$ cat config.mk
export PLATFORM = asap7
export DESIGN_NAME = sram_controller
export DESIGN_NICKNAME = d
export VERILOG_FILES = /design/src/rtl/sram_controller.sv
export SDC_FILE = /design/constraint.sdc
export NUM_CORES = 1
export LEC_CHECK = 0
export ABC_CLOCK_PERIOD_IN_PS = 340
export BUFFER_PORTS_ARGS = -buffer_cell BUFx2_ASAP7_75t_R
export CORE_MARGIN = 1.2
export CORE_UTILIZATION = 49
export CORNER = BC
export DETAILED_ROUTE_END_ITERATION = 6
export HOLD_SLACK_MARGIN = 12.0
export PLACE_DENSITY_LB_ADDON = 0.15
export SYNTH_ARGS = -nofsm -noshare
export SYNTH_HDL_FRONTEND = slang
export SYNTH_SLANG_ARGS = --single-unit
$ cat constraint.sdc
# times in ps, capacitances in fF
create_clock -name clk -period 340 [get_ports clk]
set_clock_uncertainty 10 [all_clocks]
set_input_delay 17 -clock clk [delete_from_list [all_inputs] [get_ports clk]]
set_output_delay 17 -clock clk [all_outputs]
set_load 5 [all_outputs]
$ cat src/rtl/sram_controller.sv
// Sequences 16-bit SRAM accesses for one-word writes and two-word block reads.
// Each request becomes a run of fixed-length access slots followed by a one-cycle ready pulse.
module sram_controller #(
    parameter logic [31:0] BASE_ADDR   = 32'd1024,
    parameter int          WAIT_CYCLES = 2
) (
    input  logic        clk,
    input  logic        rst,
    input  logic [31:0] address,
    input  logic [31:0] wdata,
    input  logic        read_en,
    input  logic        write_en,
    output logic [63:0] rdata,
    output logic        ready,
    output logic [17:0] SRAM_ADDR,
    output logic [15:0] SRAM_DQ_OUT,
    output logic        SRAM_DQ_OE,
    input  logic [15:0] SRAM_DQ_IN,
    output logic        SRAM_WE_N,
    output logic [1:0]  fsm_state
);

    localparam int CW = (WAIT_CYCLES > 2) ? $clog2(WAIT_CYCLES) : 1;
    localparam logic [CW-1:0] LAST = CW'(WAIT_CYCLES - 1);

    typedef enum logic [1:0] {
        IDLE  = 2'd0,
        READ  = 2'd1,
        WRITE = 2'd2,
        DONE  = 2'd3
    } state_t;

    state_t        state;
    logic [31:0]   off;
    logic [16:0]   word;
    logic [15:0]   whi;
    logic [1:0]    slot;
    logic [CW-1:0] cyc;
    logic          unused_bits;

    assign off         = address - BASE_ADDR;
    assign unused_bits = ^{off[31:19], off[1:0]};
    assign fsm_state   = state;

    // Slots 2/3 of a read go to the partner word (halfword bit 1 flipped).
    function automatic logic [17:0] slot_addr(input logic [16:0] w, input logic [1:0] s);
        return {w[16:1], w[0] ^ s[1], s[0]};
    endfunction

    always_ff @(posedge clk or negedge rst) begin
        if (!rst) begin
            state       <= IDLE;
            word        <= '0;
            whi         <= '0;
            slot        <= '0;
            cyc         <= '0;
            rdata       <= '0;
            ready       <= 1'b0;
            SRAM_ADDR   <= '0;
            SRAM_DQ_OUT <= '0;
            SRAM_DQ_OE  <= 1'b0;
            SRAM_WE_N   <= 1'b1;
        end else begin
            case (state)
                IDLE: begin
                    ready <= 1'b0;
                    slot  <= '0;
                    cyc   <= '0;
                    if (write_en) begin
                        word        <= off[18:2];
                        whi         <= wdata[31:16];
                        SRAM_ADDR   <= {off[18:2], 1'b0};
                        SRAM_DQ_OUT <= wdata[15:0];
                        SRAM_DQ_OE  <= 1'b1;
                        SRAM_WE_N   <= 1'b0;
                        state       <= WRITE;
                    end else if (read_en) begin
                        word       <= off[18:2];
                        SRAM_ADDR  <= {off[18:2], 1'b0};
                        SRAM_DQ_OE <= 1'b0;
                        SRAM_WE_N  <= 1'b1;
                        state      <= READ;
                    end
                end
                READ: begin
                    if (cyc == LAST) begin
                        case (slot)
                            2'd0:    rdata[47:32] <= SRAM_DQ_IN;
                            2'd1:    rdata[63:48] <= SRAM_DQ_IN;
                            2'd2:    rdata[15:0]  <= SRAM_DQ_IN;
                            default: rdata[31:16] <= SRAM_DQ_IN;
                        endcase
                        cyc <= '0;
                        if (slot == 2'd3) begin
                            state <= DONE;
                            ready <= 1'b1;
                        end else begin
                            slot      <= slot + 2'd1;
                            SRAM_ADDR <= slot_addr(word, slot + 2'd1);
                        end
                    end else begin
                        cyc <= cyc + 1'b1;
                    end
                end
                WRITE: begin
                    if (cyc == LAST) begin
                        cyc <= '0;
                        if (slot == 2'd1) begin
                            state      <= DONE;
                            ready      <= 1'b1;
                            SRAM_DQ_OE <= 1'b0;
                            SRAM_WE_N  <= 1'b1;
                        end else begin
                            slot        <= 2'd1;
                            SRAM_ADDR   <= slot_addr(word, 2'd1);
                            SRAM_DQ_OUT <= whi;
                            SRAM_WE_N   <= 1'b0;
                        end
                    end else begin
                        cyc <= cyc + 1'b1;
                        // WE rises one cycle before the slot ends so address/data outlast it.
                        if ((cyc + 1'b1) == LAST) SRAM_WE_N <= 1'b1;
                    end
                end
                default: begin
                    ready <= 1'b0;
                    slot  <= '0;
                    cyc   <= '0;
                    state <= IDLE;
                end
            endcase
        end
    end

endmodule

; ---- Yosys cells after proc, flatten, opt, wreduce, memory -nomap -nowiden
; Cells that the tools add are included.
[word_totals]
output_inout_bits = 103
regBits = 139
wordCells = 96
[classes]
reduce_logical = 20
bitwise_logic = 2
add_sub_neg = 3
n_eq_ne = 14
muxes = 43
[op_table]
columns = cell, n
row1 = $mux 18, 6
row2 = $pmux 18 s3, 1
row3 = $mux 16, 3
row4 = $mux 17, 2
row5 = $pmux 16 s2, 1
row6 = $mux 2, 10
row7 = $sub 19x11->19 const B, 1
row8 = $reduce_and 4->1, 4
row9 = $mux 1, 15
row10 = $reduce_and 3->1, 5
row11 = $ne 2x2->1 const B, 7
row12 = $eq 2x2->1 const B, 3
row13 = $ne 3x3->1 const B, 2
row14 = $pmux 1 s2, 3
row15 = $pmux 2 s3, 1
row16 = $reduce_and 6->1, 1
row17 = $reduce_and 5->1, 1
row18 = $eq 2x1->1 const B, 2
row19 = $logic_not 2->1, 2
row20 = $pmux 2 s2, 1
row21 = $reduce_and 2->1, 2
row22 = $reduce_bool 2->1, 2
row23 = $reduce_bool 3->1, 1
row24 = $reduce_or 3->1, 1
row25 = other kinds (5), 5

; ---- Logic depth before layout (Yosys ltp)
; Gate-level depths: netlist of the first run.
[depth]
ltp_word = 5
ltp_mapped = 8
mapped_depth_nobuf = 5

; ---- Worst setup path after synthesis of the first run
; OpenSTA, ideal clock, no wires.
[synth_path]
path_type = register to register
start = register state[1], in the netlist fsm_state[1]
end = register SRAM_ADDR[1]
setup_slack_ps = 133.0
path_stages_with_launch = 7
path_buffers = 2
t_arrival_ps = 182.3
cell_sequence = DFFASRHQNx1 INVx2 AND2x2 BUFx3 AO221x1 BUFx2 OA21x2
[synth_between]
elab_chain_len = 3
word_cells_on_any_way = 11
classes_between = 7 x eq/ne / 1 x mux / 3 x reduce/logical
[synth_rtl]
columns = element, line
row1 = "start, declared", 33  ; state_t state;
row2 = "start signal, assigned", 52  ; state <= IDLE;
row3 = "start signal, assigned", 76  ; state <= WRITE;
row4 = "start signal, assigned", 82  ; state <= READ;
row5 = "$eq 2x2->1, or another cell as far along", 64  ; case (state)
row6 = "$ne 2x2->1 (no line), or another cell as far along", -
row7 = $reduce_and 6->1 (no line), -
row8 = "end signal, assigned", 72  ; SRAM_ADDR <= {off[18:2], 1'b0};
row9 = "end signal, assigned", 79  ; SRAM_ADDR <= {off[18:2], 1'b0};
row10 = "end signal, assigned", 99  ; SRAM_ADDR <= slot_addr(word, slot + 2'd1);
row11 = "end, declared", 15  ; output logic [17:0] SRAM_ADDR,
; Parallel ways exist; a longest one is shown, timed or not.
; A chain may end at the register's enable or synchronous reset.

; ---- Worst setup path in the final report of the first run
[layout_path]
start = register state[1], in the netlist fsm_state[1]
end = register SRAM_DQ_OUT[11]
[layout_between]
elab_chain_len = 3
word_cells_on_any_way = 8
classes_between = 4 x eq/ne / 1 x mux / 3 x reduce/logical
[layout_rtl]
columns = element, line
row1 = $eq 2x2->1 or $logic_not 2->1 (tied branches), 64
row2 = $ne 2x2->1 (no line) or $reduce_bool 2->1 (tied branches), -
row3 = $reduce_and 4->1 (no line), -
row4 = "end signal, assigned", 73  ; SRAM_DQ_OUT <= wdata[15:0];
row5 = "end signal, assigned", 116  ; SRAM_DQ_OUT <= whi;
row6 = "end, declared", 16  ; output logic [15:0] SRAM_DQ_OUT,
; Parallel ways exist; a longest one is shown, timed or not.

==> results of run 1 <==
-- state kept, by name, summed over array words and instances, names as in the netlist --
| name | cells |
|---|---|
| SRAM_ADDR | 18 |
| SRAM_DQ_OE | 1 |
| SRAM_DQ_OUT | 16 |
| SRAM_WE_N | 1 |
| cyc | 1 |
| fsm_state | 2 |
| rdata | 64 |
| ready | 1 |
| slot | 2 |
| whi | 16 |
| word | 17 |
-- layout make-up --
type                       instances  area (um^2)  area share, %
sequential                       139         52.7           36.2
timing repair buffer             511         37.5           25.7
multi-input combinational        374         36.2           24.9
tie                              139         6.08           4.17
inverter                         109         4.81           3.30
clock buffer                      21         4.24           2.91
tap                              102         2.97           2.04
clock inverter                    11         1.18          0.810
-- worst max-delay path, stage by stage (launching register included) --
cell and delay (ps):
DFFASRHQNx1 74, AND2x2 37, NAND2x1 16, AO32x1 50
BUFx6f 29, OA21x2 23, BUFx2 12
-- path summary, 6_finish.rpt --
| path | from | end | slack [ps] | depth (start not counted) |
|---|---|---|---|---|
| setup / recovery | fsm_state[1]$_DFFE_PN0P_ | SRAM_DQ_OUT[11]$_DFFE_PN0P_ | 59 | 6 |
| hold / removal | read_en | word[11]$_DFFE_PN0P_ | 15 | 5 |
| setup reg to reg | fsm_state[1]$_DFFE_PN0P_ | SRAM_DQ_OUT[11]$_DFFE_PN0P_ | 59 | 6 |
| hold reg to reg | SRAM_ADDR[15]$_DFFE_PN0P_ | SRAM_ADDR[15]$_DFFE_PN0P_ | 28 | 1 |
| max in group asynchronous | rst | SRAM_WE_N$_DFFE_PN1P_ | 232 | 5 |
| min in group asynchronous | rst | SRAM_ADDR[14]$_DFFE_PN0P_ | 15 | 5 |
-- kinds of logic after synthesis --
group                  synth area share [%]
flip-flops                             54.5
buffers and inverters                  7.98
XOR/XNOR                               1.34
AO/OA/AOI/OAI                          19.8
AND/OR/NAND/NOR                        16.3
other                                0.0452
-- placed cells by master, fill, tap and decap left out, types with 2 or more instances in the layout --
cell,n
OR4x1,5
BUFx2,501
NOR2x1,62
OR3x4,2
INVx5,3
INVx1,107
AND2x2,9
XNOR2x2,6
AND3x1,7
AO21x1,70
AOI21x1,13
BUFx12,3
NAND2x1,88
AO221x1,2
BUFx10,16
TIEHIx1,139
OA211x2,13
OAI21x1,5
OR3x1,3
BUFx6f,2
BUFx3,8
DFFASRHQNx1,139
AOI211x1,3
AO32x1,2
INVx4,3
OA21x2,76
INVx3,5
-- report_power, final --
group          internal, uW  switching (uW)  total, uW  leakage (uW)
combinational          1040            1080       2120        0.0514
sequential              981             219       1200        0.0158
clock                   369             269        638       0.00477
total                  2390            1570       3960        0.0720
-- routing by layer --
metal / up-vias / wire length, um / GRT usage (%)
M4: 115 / 247 / 3.46
M1: 3204 / - / -
M3: 543 / 1220 / 21.4
M2: 4467 / 797 / 21.9
M5: 0 / 99 / 3.08
M6: 0 / 0 / 0
M7: - / 0 / 0
-- through the flow --
stage / cell area (um^2) / cells / utilization, % / worst slack (ps) / hold WS [ps]
global placement: 116 / 1043 / 60.3 / 82.5 / 21.7
CTS: 138 / 1294 / 71.4 / 67.3 / -27.1
global route: 146 / 1406 / 75.7 / 53.8 / 12.0
detailed placement: 116 / 1043 / 60.3 / 80.5 / 21.9
floorplan: 103 / 797 / - / 133 / -18.8
finish: 146 / 1406 / 75.7 / 59.5 / 14.5
==> results.py, run 1 <==
metrics = {
    "cts": {
        "ctsLongestPathBuffers": 2,
        "clkSlewWorstSetupHoldPaths_ps": 12,
        "clock-sinks": 139,
        "clock_tree.htree_level_count": 4,
        "insertion_delay_ps": 61,
        "clock_tree_from_tritoncts": "done",
        "clock-root-buffer": "BUFx4",
        "cts_hold_repair.buffers": 219,
        "cts-resized-gates": 0,
        "cts_buffers": 17,
        "cts.repair_timing.setup_buffer_count": 0,
    },
    "yosys": {
        "synth_ff_type": "DFFASRHQNx1",
        "ys_seq_elements": 139,
        "post-synth-top-area-fraction_pct": 54.5,
        "ys_async_sr_fraction_pct": 100,
        "syn_avg_cell_area_um2": 0.147,
        "synth_top_area_cell": "DFFASRHQNx1",
        "yosysWarnings": 1,
        "syn-cell-area_um2": 96.7,
        "synth.lib_cells_used.distinct": 32,
        "synthesis.instances": 659,
        "leading_post_synthesis_cells_by_instance_count": "DFFASRHQNx1 (139), INVx1 (107), NAND2x1 (88)",
        "register_area_share_after_synthesis_pct": 54.5,
        "ys_top_cells_by_area": "DFFASRHQNx1 (55%), OA21x2 (8.0%), NAND2x1 (8.0%)",
        "synth.most_common_cell": "DFFASRHQNx1",
    },
    "floorplan": {
        "initial_standard_cell_utilization_of_the_core_pct": 50.2,
        "io-pin-count": 187,
        "die-height_um": 16.4,
        "die_x_um": 16.4,
        "site_row_count": 51,
        "design.die.area_um2": 270,
        "core_um2": 193,
    },
    "sta": {
        "finalCritPeriodShare_pct": 82.5,
        "timing.setup.tns_ps": 0,
        "timing.final.hold_violations": 0,
        "worst_slew_pin_slew_ps": 166,
        "finalCriticalPeriod_ps": 281,
        "grt_setup_unrepaired": "false",
        "setup_viol_count_final": 0,
        "timing.final.max_slew_violations": 0,
        "achievable-frequency_mhz": 3560,
        "slew_headroom_pct": 48.2,
    },
    "final_layout": {
        "flow.area_growth_from_synthesis_pct": 50.7,
        "final_nets": 1375,
        "diodes": 0,
        "final_layout_size_suffix_gt1_share_pct": 50.2,
        "num-fill-cells": 956,
    },
    "flow_run": {
        "drv_cap": 0,
    },
    "global_routing": {
        "gr-total-overflow": 0,
        "first_pass_grt_wire_length_mm": 3.56,
        "vias_in_the_first_global_route": 7297,
        "largest_net_degree_at_the_start_of_global_routing": 66,
        "groute.usage.overall_pct": 10.2,
    },
    "route": {
        "vias": 8329,
        "routed_wire_length_per_instance_um": 1.68,
        "routed_wire_length_mm": 2.37,
        "drt_first_pass_iters": 4,
        "viasPerCell": 5.92,
        "route.detailed.drc": 0,
        "drt_iter0_drc": 194,
        "antenna_violating_nets_post_route": 0,
    },
    "worst_setup_path": {
        "startpoint_type": "register",
        "critPathMaxFanout": 23,
        "end_kind": "register",
        "critical_path_arrival_ps": 318,
        "timing.setup.critical_path_class": "register to register",
        "critical_path_required_ps": 377,
    },
    "place": {
        "dpl.hpwl_mm": 1.39,
        "port_buffers": 171,
        "place_congestion": 0.541,
    },
    "outcome": {
        "run_status": "completed",
    },
    "pwr": {
        "power.leakage_uw": 0.0720,
        "design_power_total_uw": 3960,
        "power.ir.vdd_worst_mv": 7.90,
        "power_per_cell_area_nw_per_um2": 27100,
    },
    "min_path": {
        "timing.hold.worst.class": "input port to register",
    },
}
Note: power is estimated with default switching activity, not from simulation.
==> run 2: changes to the inputs <==
--- a/config.mk
+++ b/config.mk
@@ -5,7 +5,7 @@
 export SDC_FILE = /design/constraint.sdc
 export NUM_CORES = 1
 export LEC_CHECK = 0
-export ABC_CLOCK_PERIOD_IN_PS = 340
+export ABC_CLOCK_PERIOD_IN_PS = 240
 export BUFFER_PORTS_ARGS = -buffer_cell BUFx2_ASAP7_75t_R
 export CORE_MARGIN = 1.2
 export CORE_UTILIZATION = 49
==> constraint.sdc (replaced) <==
# times in ps, capacitances in fF
create_clock -name clk -period 240 [get_ports clk]
set_clock_uncertainty 10 [all_clocks]
set_input_delay 12 -clock clk [delete_from_list [all_inputs] [get_ports clk]]
set_output_delay 12 -clock clk [all_outputs]
set_load 5 [all_outputs]
==> run 2 against run 1 <==
Against the previous run:
- die area unchanged
- wire length grew 6.9%
- worst hold slack lost 1.8 ps
- non-clock buffer count rose by 31
- core utilization increased by 1.5 points
- global-route usage rose by 0.20 points
- setup slack lost 55 ps
- final cell count up 2.2%
==> results.py, run 2 (synthesized netlist as in run 1, its figures left out) <==
metrics = {
    "sta": {
        "timing.final.max_slew_violations": 0,
        "setup_viol_count_final": 0,
        "timing.setup.tns_ps": 0,
        "slew_headroom_pct": 45.9,
        "finalCritPeriodShare_pct": 98.0,
        "finalCriticalPeriod_ps": 235,
        "achievable-frequency_mhz": 4250,
        "timing.final.hold_violations": 0,
        "worst_slew_pin_slew_ps": 173,
    },
    "final_layout": {
        "largest_register": "rdata",
        "multiInputGateArea_um2": 36.2,
        "final_layout_size_suffix_gt1_share_pct": 51.4,
        "flow.area_growth_from_synthesis_pct": 53.7,
        "diodes": 0,
        "final_nets": 1406,
        "reg.largest.list": "rdata (64), SRAM_ADDR (18), word (17)",
        "top_library_cells_by_usage_in_the_layout_fill_and_taps_aside": "BUFx2 (518), DFFASRHQNx1 (139), TIEHIx1 (139), INVx1 (107), NAND2x1 (88)",
        "layout.cells.most_common": "BUFx2",
        "register_area_um2": 52.7,
        "number_of_flip_flops_in_the_largest_register": 64,
        "num-fill-cells": 908,
    },
    "floorplan": {
        "die_x_um": 16.4,
        "core_um2": 193,
        "design.die.area_um2": 270,
        "die-height_um": 16.4,
        "initial_standard_cell_utilization_of_the_core_pct": 50.2,
        "site_row_count": 51,
        "io-pin-count": 187,
    },
    "cts": {
        "clock-root-buffer": "BUFx4",
        "insertion_delay_ps": 62,
        "clock_tree_from_tritoncts": "done",
        "clock_tree.htree_level_count": 4,
        "cts_buffers": 17,
        "clock-sinks": 139,
        "clkSlewWorstSetupHoldPaths_ps": 12,
        "ctsLongestPathBuffers": 2,
    },
    "global_routing": {
        "vias_in_the_first_global_route": 7426,
        "gr-total-overflow": 0,
        "groute.usage.overall_pct": 10.4,
        "first_pass_grt_wire_length_mm": 3.62,
        "largest_net_degree_at_the_start_of_global_routing": 45,
    },
    "route": {
        "routed_wire_length_mm": 2.53,
        "routed_wire_length_per_instance_um": 1.76,
        "highest_layer": "M5",
        "viasPerCell": 5.87,
        "vias": 8434,
        "routedLengthm2_um": 820,
        "drt_first_pass_iters": 4,
        "antenna_violating_nets_post_route": 0,
        "route.m3.wl_mm": 1.37,
        "dr_wl_m4_um": 238,
        "route.detailed.drc": 0,
        "drt_iter0_drc": 201,
    },
    "pwr": {
        "design_power_total_uw": 5630,
        "power_per_cell_area_nw_per_um2": 37900,
        "power.leakage_uw": 0.0747,
        "power.ir.vdd_worst_mv": 11.4,
    },
    "place": {
        "dpl.hpwl_mm": 1.43,
        "port_buffers": 171,
        "place_congestion": 0.539,
    },
    "worst_setup_path": {
        "startpoint_type": "register",
        "end_kind": "register",
        "critical_path_required_ps": 277,
        "timing.setup.critical_path_class": "register to register",
        "critPathMaxFanout": 12,
        "critical_path_arrival_ps": 272,
    },
    "outcome": {
        "run_status": "completed",
    },
    "min_path": {
        "timing.hold.worst.class": "input port to register",
    },
    "flow_run": {
        "drv_cap": 0,
    },
}
==> run 2: final timing paths <==
| check | end | slack (ps) | from | cells past startpoint |
|---|---|---|---|---|
| max | SRAM_ADDR[15]$_DFFE_PN0P_ | 5 | fsm_state[1]$_DFFE_PN0P_ | 6 |
| max in group asynchronous | SRAM_WE_N$_DFFE_PN1P_ | 118 | rst | 6 |
| min in group asynchronous | SRAM_ADDR[15]$_DFFE_PN0P_ | 18 | rst | 6 |
| min | SRAM_ADDR[12]$_DFFE_PN0P_ | 13 | address[13] | 7 |
| min reg2reg | SRAM_ADDR[15]$_DFFE_PN0P_ | 29 | SRAM_ADDR[15]$_DFFE_PN0P_ | 1 |
| max reg2reg | SRAM_ADDR[15]$_DFFE_PN0P_ | 5 | fsm_state[1]$_DFFE_PN0P_ | 6 |
==> run 2: area by class of cell <==
type	count	share of cell area (%)
Clock buffer	18	2.38
Clock inverter	14	1.04
Inverter	109	3.24
Multi-Input combinational cell	374	24.4
Sequential cell	139	35.5
Tap cell	102	2.00
Tie cell	139	4.09
Timing Repair Buffer	542	27.4
==> run 2: where the power goes <==
| group | internal, uW | leakage, uW | switching, uW |
|---|---|---|---|
| Combinational | 1520 | 0.0545 | 1570 |
| Sequential | 1390 | 0.0158 | 291 |
| Clock | 451 | 0.00440 | 401 |
| Total | 3360 | 0.0747 | 2260 |
==> run 2: through the flow <==
step | setup slack, ps | util, % | hold WS [ps] | cell area (um^2) | std cells
floorplan | 33.0 | - | -23.8 | 103 | 797
global placement | 19.0 | 61.2 | 16.8 | 118 | 1056
detailed placement | 16.5 | 61.2 | 16.9 | 118 | 1056
CTS | 2.96 | 72.2 | -32.9 | 139 | 1309
global route | -0.616 | 77.1 | 12.5 | 149 | 1437
finish | 4.84 | 77.1 | 12.7 | 149 | 1437
==> run 2: timing repair <==
item / CTS / global route
setup buffers: 0 / 1
hold endpoints to repair: 257 / 57
resized for setup: 0 / 3
setup endpoints to repair: 0 / 7
hold buffers: 221 / 127
==> run 2: per-layer routing <==
layer  GRT usage [%]  vias up
M4              3.85      119
M1                 -     3265
M3              22.2      509
M5              2.83        0
M2              21.8     4541
M6                 0        0
M7                 0        -
==> run 2: critical path, cell delays in order (launching register included) <==
cell	delay (ps)
DFFASRHQNx1	52
BUFx3	21
AND2x2	21
AO21x1	21
AO221x1	51
AO221x1	35
OAI21x1	6
==> run 3: changes to the inputs <==
--- a/config.mk
+++ b/config.mk
@@ -5,12 +5,14 @@
 export SDC_FILE = /design/constraint.sdc
 export NUM_CORES = 1
 export LEC_CHECK = 0
+export ABC_AREA = 1
 export ABC_CLOCK_PERIOD_IN_PS = 240
 export BUFFER_PORTS_ARGS = -buffer_cell BUFx2_ASAP7_75t_R
 export CORE_MARGIN = 1.2
 export CORE_UTILIZATION = 49
 export CORNER = BC
 export DETAILED_ROUTE_END_ITERATION = 6
+export GPL_TIMING_DRIVEN = 0
 export HOLD_SLACK_MARGIN = 12.0
 export PLACE_DENSITY_LB_ADDON = 0.15
 export SYNTH_ARGS = -nofsm -noshare
==> run 3 against run 2 <==
Against the previous run:
- combinational power grew 15%
- synthesized cell count rose by 8.2%
- core utilization fell by 0.30 points
- power increased by 9.7%
- final cell count increased by 5.1%
- largest power group unchanged
==> results.py, run 3 <==
metrics = {
    "global_routing": {
        "gr-total-overflow": 0,
        "first_pass_grt_wire_length_mm": 3.83,
        "largest_net_degree_at_the_start_of_global_routing": 51,
        "groute.usage.overall_pct": 10.7,
        "vias_in_the_first_global_route": 7648,
    },
    "yosys": {
        "ys_seq_elements": 139,
        "ys_top_cells_by_area": "DFFASRHQNx1 (53%), NOR2x1 (13%), AO21x1 (11%)",
        "syn-cell-area_um2": 99.8,
        "synth_top_area_cell": "DFFASRHQNx1",
        "ys_async_sr_fraction_pct": 100,
        "synth.most_common_cell": "NOR2x1",
        "post-synth-top-area-fraction_pct": 52.8,
        "synth.lib_cells_used.distinct": 26,
        "yosysWarnings": 1,
        "synth_ff_type": "DFFASRHQNx1",
        "synthesis.instances": 713,
        "syn_avg_cell_area_um2": 0.140,
        "register_area_share_after_synthesis_pct": 52.8,
        "leading_post_synthesis_cells_by_instance_count": "NOR2x1 (149), DFFASRHQNx1 (139), INVx1 (132)",
    },
    "worst_setup_path": {
        "worst_path_cell_with_the_longest_stage_delay": "DFFASRHQNx1",
        "critPathMaxFanout": 10,
        "critical_path_arrival_ps": 265,
        "timing.critical_path.max_delay_family": "buffers and inverters",
        "critical_path.cell_chain": "BUFx6f > XOR2x2 > INVx2 > BUFx3 > NAND2x1 > BUFx2 > OAI21x1 > BUFx2 > OAI21x1",
        "worst-path-stages": 9,
        "startpoint_type": "register",
        "end_kind": "register",
        "critical_path_required_ps": 276,
        "timing.critical_path.buf_inv": 5,
        "timing.setup.critical_path_class": "register to register",
        "worstRegToRegCells": 9,
        "critPathMaxStageDelay_ps": 43,
    },
    "place": {
        "port_buffers": 171,
        "place_congestion": 0.566,
        "place_worst_setup_slack_ps": 33.7,
        "placed_cells": 1128,
        "postPlaceCellArea_um2": 122,
        "dpl.hpwl_mm": 1.61,
    },
    "final_layout": {
        "largest_register": "rdata",
        "number_of_flip_flops_in_the_largest_register": 64,
        "postLayoutCellArea_um2": 153,
        "top_library_cells_by_usage_in_the_layout_fill_and_taps_aside": "BUFx2 (540), NOR2x1 (149), DFFASRHQNx1 (139), TIEHIx1 (139), INVx1 (132)",
        "diodes": 0,
        "layout.cells.most_common": "BUFx2",
        "multiInputGateArea_um2": 37.7,
        "register_area_um2": 52.7,
        "num-fill-cells": 955,
        "final_nets": 1478,
        "final_layout_size_suffix_gt1_share_pct": 45.2,
        "post-route-util_pct": 76.8,
        "flow.area_growth_from_synthesis_pct": 53.5,
        "reg.largest.list": "rdata (64), SRAM_ADDR (18), word (17)",
        "finish.cell_count_without_fillers": 1511,
    },
    "cts": {
        "clock-sinks": 139,
        "cts_buffers": 17,
        "clock-root-buffer": "BUFx4",
        "insertion_delay_ps": 62,
        "clock_tree.htree_level_count": 4,
        "clock_tree_from_tritoncts": "done",
        "clkSlewWorstSetupHoldPaths_ps": 12,
        "ctsLongestPathBuffers": 2,
    },
    "pwr": {
        "power_per_cell_area_nw_per_um2": 40300,
        "power.leakage_uw": 0.0719,
        "power.ir.vdd_worst_mv": 13.2,
    },
    "route": {
        "routed_wire_length_mm": 2.65,
        "route.detailed.drc": 0,
        "drt_iter0_drc": 121,
        "routedLengthm2_um": 898,
        "route.m3.wl_mm": 1.37,
        "drt_first_pass_iters": 4,
        "routed_wire_length_per_instance_um": 1.75,
        "viasPerCell": 5.88,
        "dr_wl_m4_um": 262,
        "vias": 8887,
        "antenna_violating_nets_post_route": 0,
    },
    "floorplan": {
        "die_x_um": 16.7,
        "site_row_count": 52,
        "core_um2": 199,
        "design.die.area_um2": 278,
        "die-height_um": 16.7,
        "io-pin-count": 187,
        "initial_standard_cell_utilization_of_the_core_pct": 50.0,
    },
    "sta": {
        "slew_headroom_pct": 47.5,
        "timing.final.max_slew_violations": 0,
        "finalCritPeriodShare_pct": 95.3,
        "finalWorstSetupSlack_ps": 11.3,
        "setup_viol_count_final": 0,
        "finalCriticalPeriod_ps": 229,
        "achievable-frequency_mhz": 4370,
        "worst_slew_pin_slew_ps": 168,
        "timing.final.hold_violations": 0,
        "hold_ws_ps": 14.6,
        "grt_setup_unrepaired": "false",
    },
    "min_path": {
        "timing.hold.worst.class": "input port to register",
        "worst_hold_path.num_cells": 7,
    },
    "outcome": {
        "run_status": "completed",
    },
    "flow_run": {
        "drv_cap": 0,
    },
}
## run 3: cell type report
class	instances	area share [%]
buffer	34	2.06
clock buffer	19	2.43
clock inverter	13	1.27
inverter	137	4.02
multi-input combinational	402	24.6
sequential	139	34.4
tap	104	1.98
tie	139	3.97
timing repair buffer	524	25.3
## run 3: logic make-up after synthesis
group	count (synthesis)	synth area share, %
AOI/OAI and AO/OA	187	18.0
xor gates and xnor gates	4	0.643
buffers and inverters	171	9.34
DFF	139	52.8
other	1	0.0438
and+or+nand+nor	211	19.2
## run 3: worst register-to-register path, stage by stage (launching register included)
cell and delay, ps:
DFFASRHQNx1 43, BUFx6f 21, XOR2x2 34, INVx2 19, BUFx3 29, NAND2x1 13, BUFx2 15, OAI21x1 7
BUFx2 14, OAI21x1 8
## run 3: power breakdown
group / switching (uW) / internal, uW / total, uW
Clock: 408 / 471 / 879
Sequential: 191 / 1560 / 1750
Combinational: 2070 / 1470 / 3540
Total: 2670 / 3500 / 6170
## run 3: stage by stage
step	total power (uW)	TNS (ps)
6_report	6170	0
5_1_grt	6370	0
4_1_cts	6110	0
3_5_place_dp	4910	0
3_3_place_gp	4890	-24.8
2_1_floorplan	4240	0
## run 3: path summary, 6_finish.rpt
kind / from / endpoint / slack, ps
max reg2reg: fsm_state[1]$_DFFE_PN0P_ / SRAM_ADDR[1]$_DFFE_PN0P_ / 11
min reg2reg: ready$_DFFE_PN0P_ / ready$_DFFE_PN0P_ / 30
max in group asynchronous: rst / SRAM_WE_N$_DFFE_PN1P_ / 77
max: fsm_state[1]$_DFFE_PN0P_ / SRAM_ADDR[1]$_DFFE_PN0P_ / 11
min in group asynchronous: rst / rdata[7]$_DFFE_PN0P_ / 22
min: wdata[18] / whi[2]$_DFFE_PN0P_ / 15
## run 3: layer usage
metal / vias up / GRT usage [%] / share of wire [%]
M5: 0 / 2.94 / 4.3
M2: 4756 / 23.5 / 34
M3: 615 / 22.3 / 52
M6: 0 / 0 / 0
M1: 3394 / - / -
M7: - / 0 / 0
M4: 122 / 3.70 / 9.9
## run 3: repair_timing
| item | 4_1_cts | 5_1_grt |
|---|---|---|
| setup buffers | 0 | 0 |
| endpoints found under the hold margin | 273 | 80 |
| gates resized for setup | 0 | 0 |
| hold buffers | 236 | 115 |
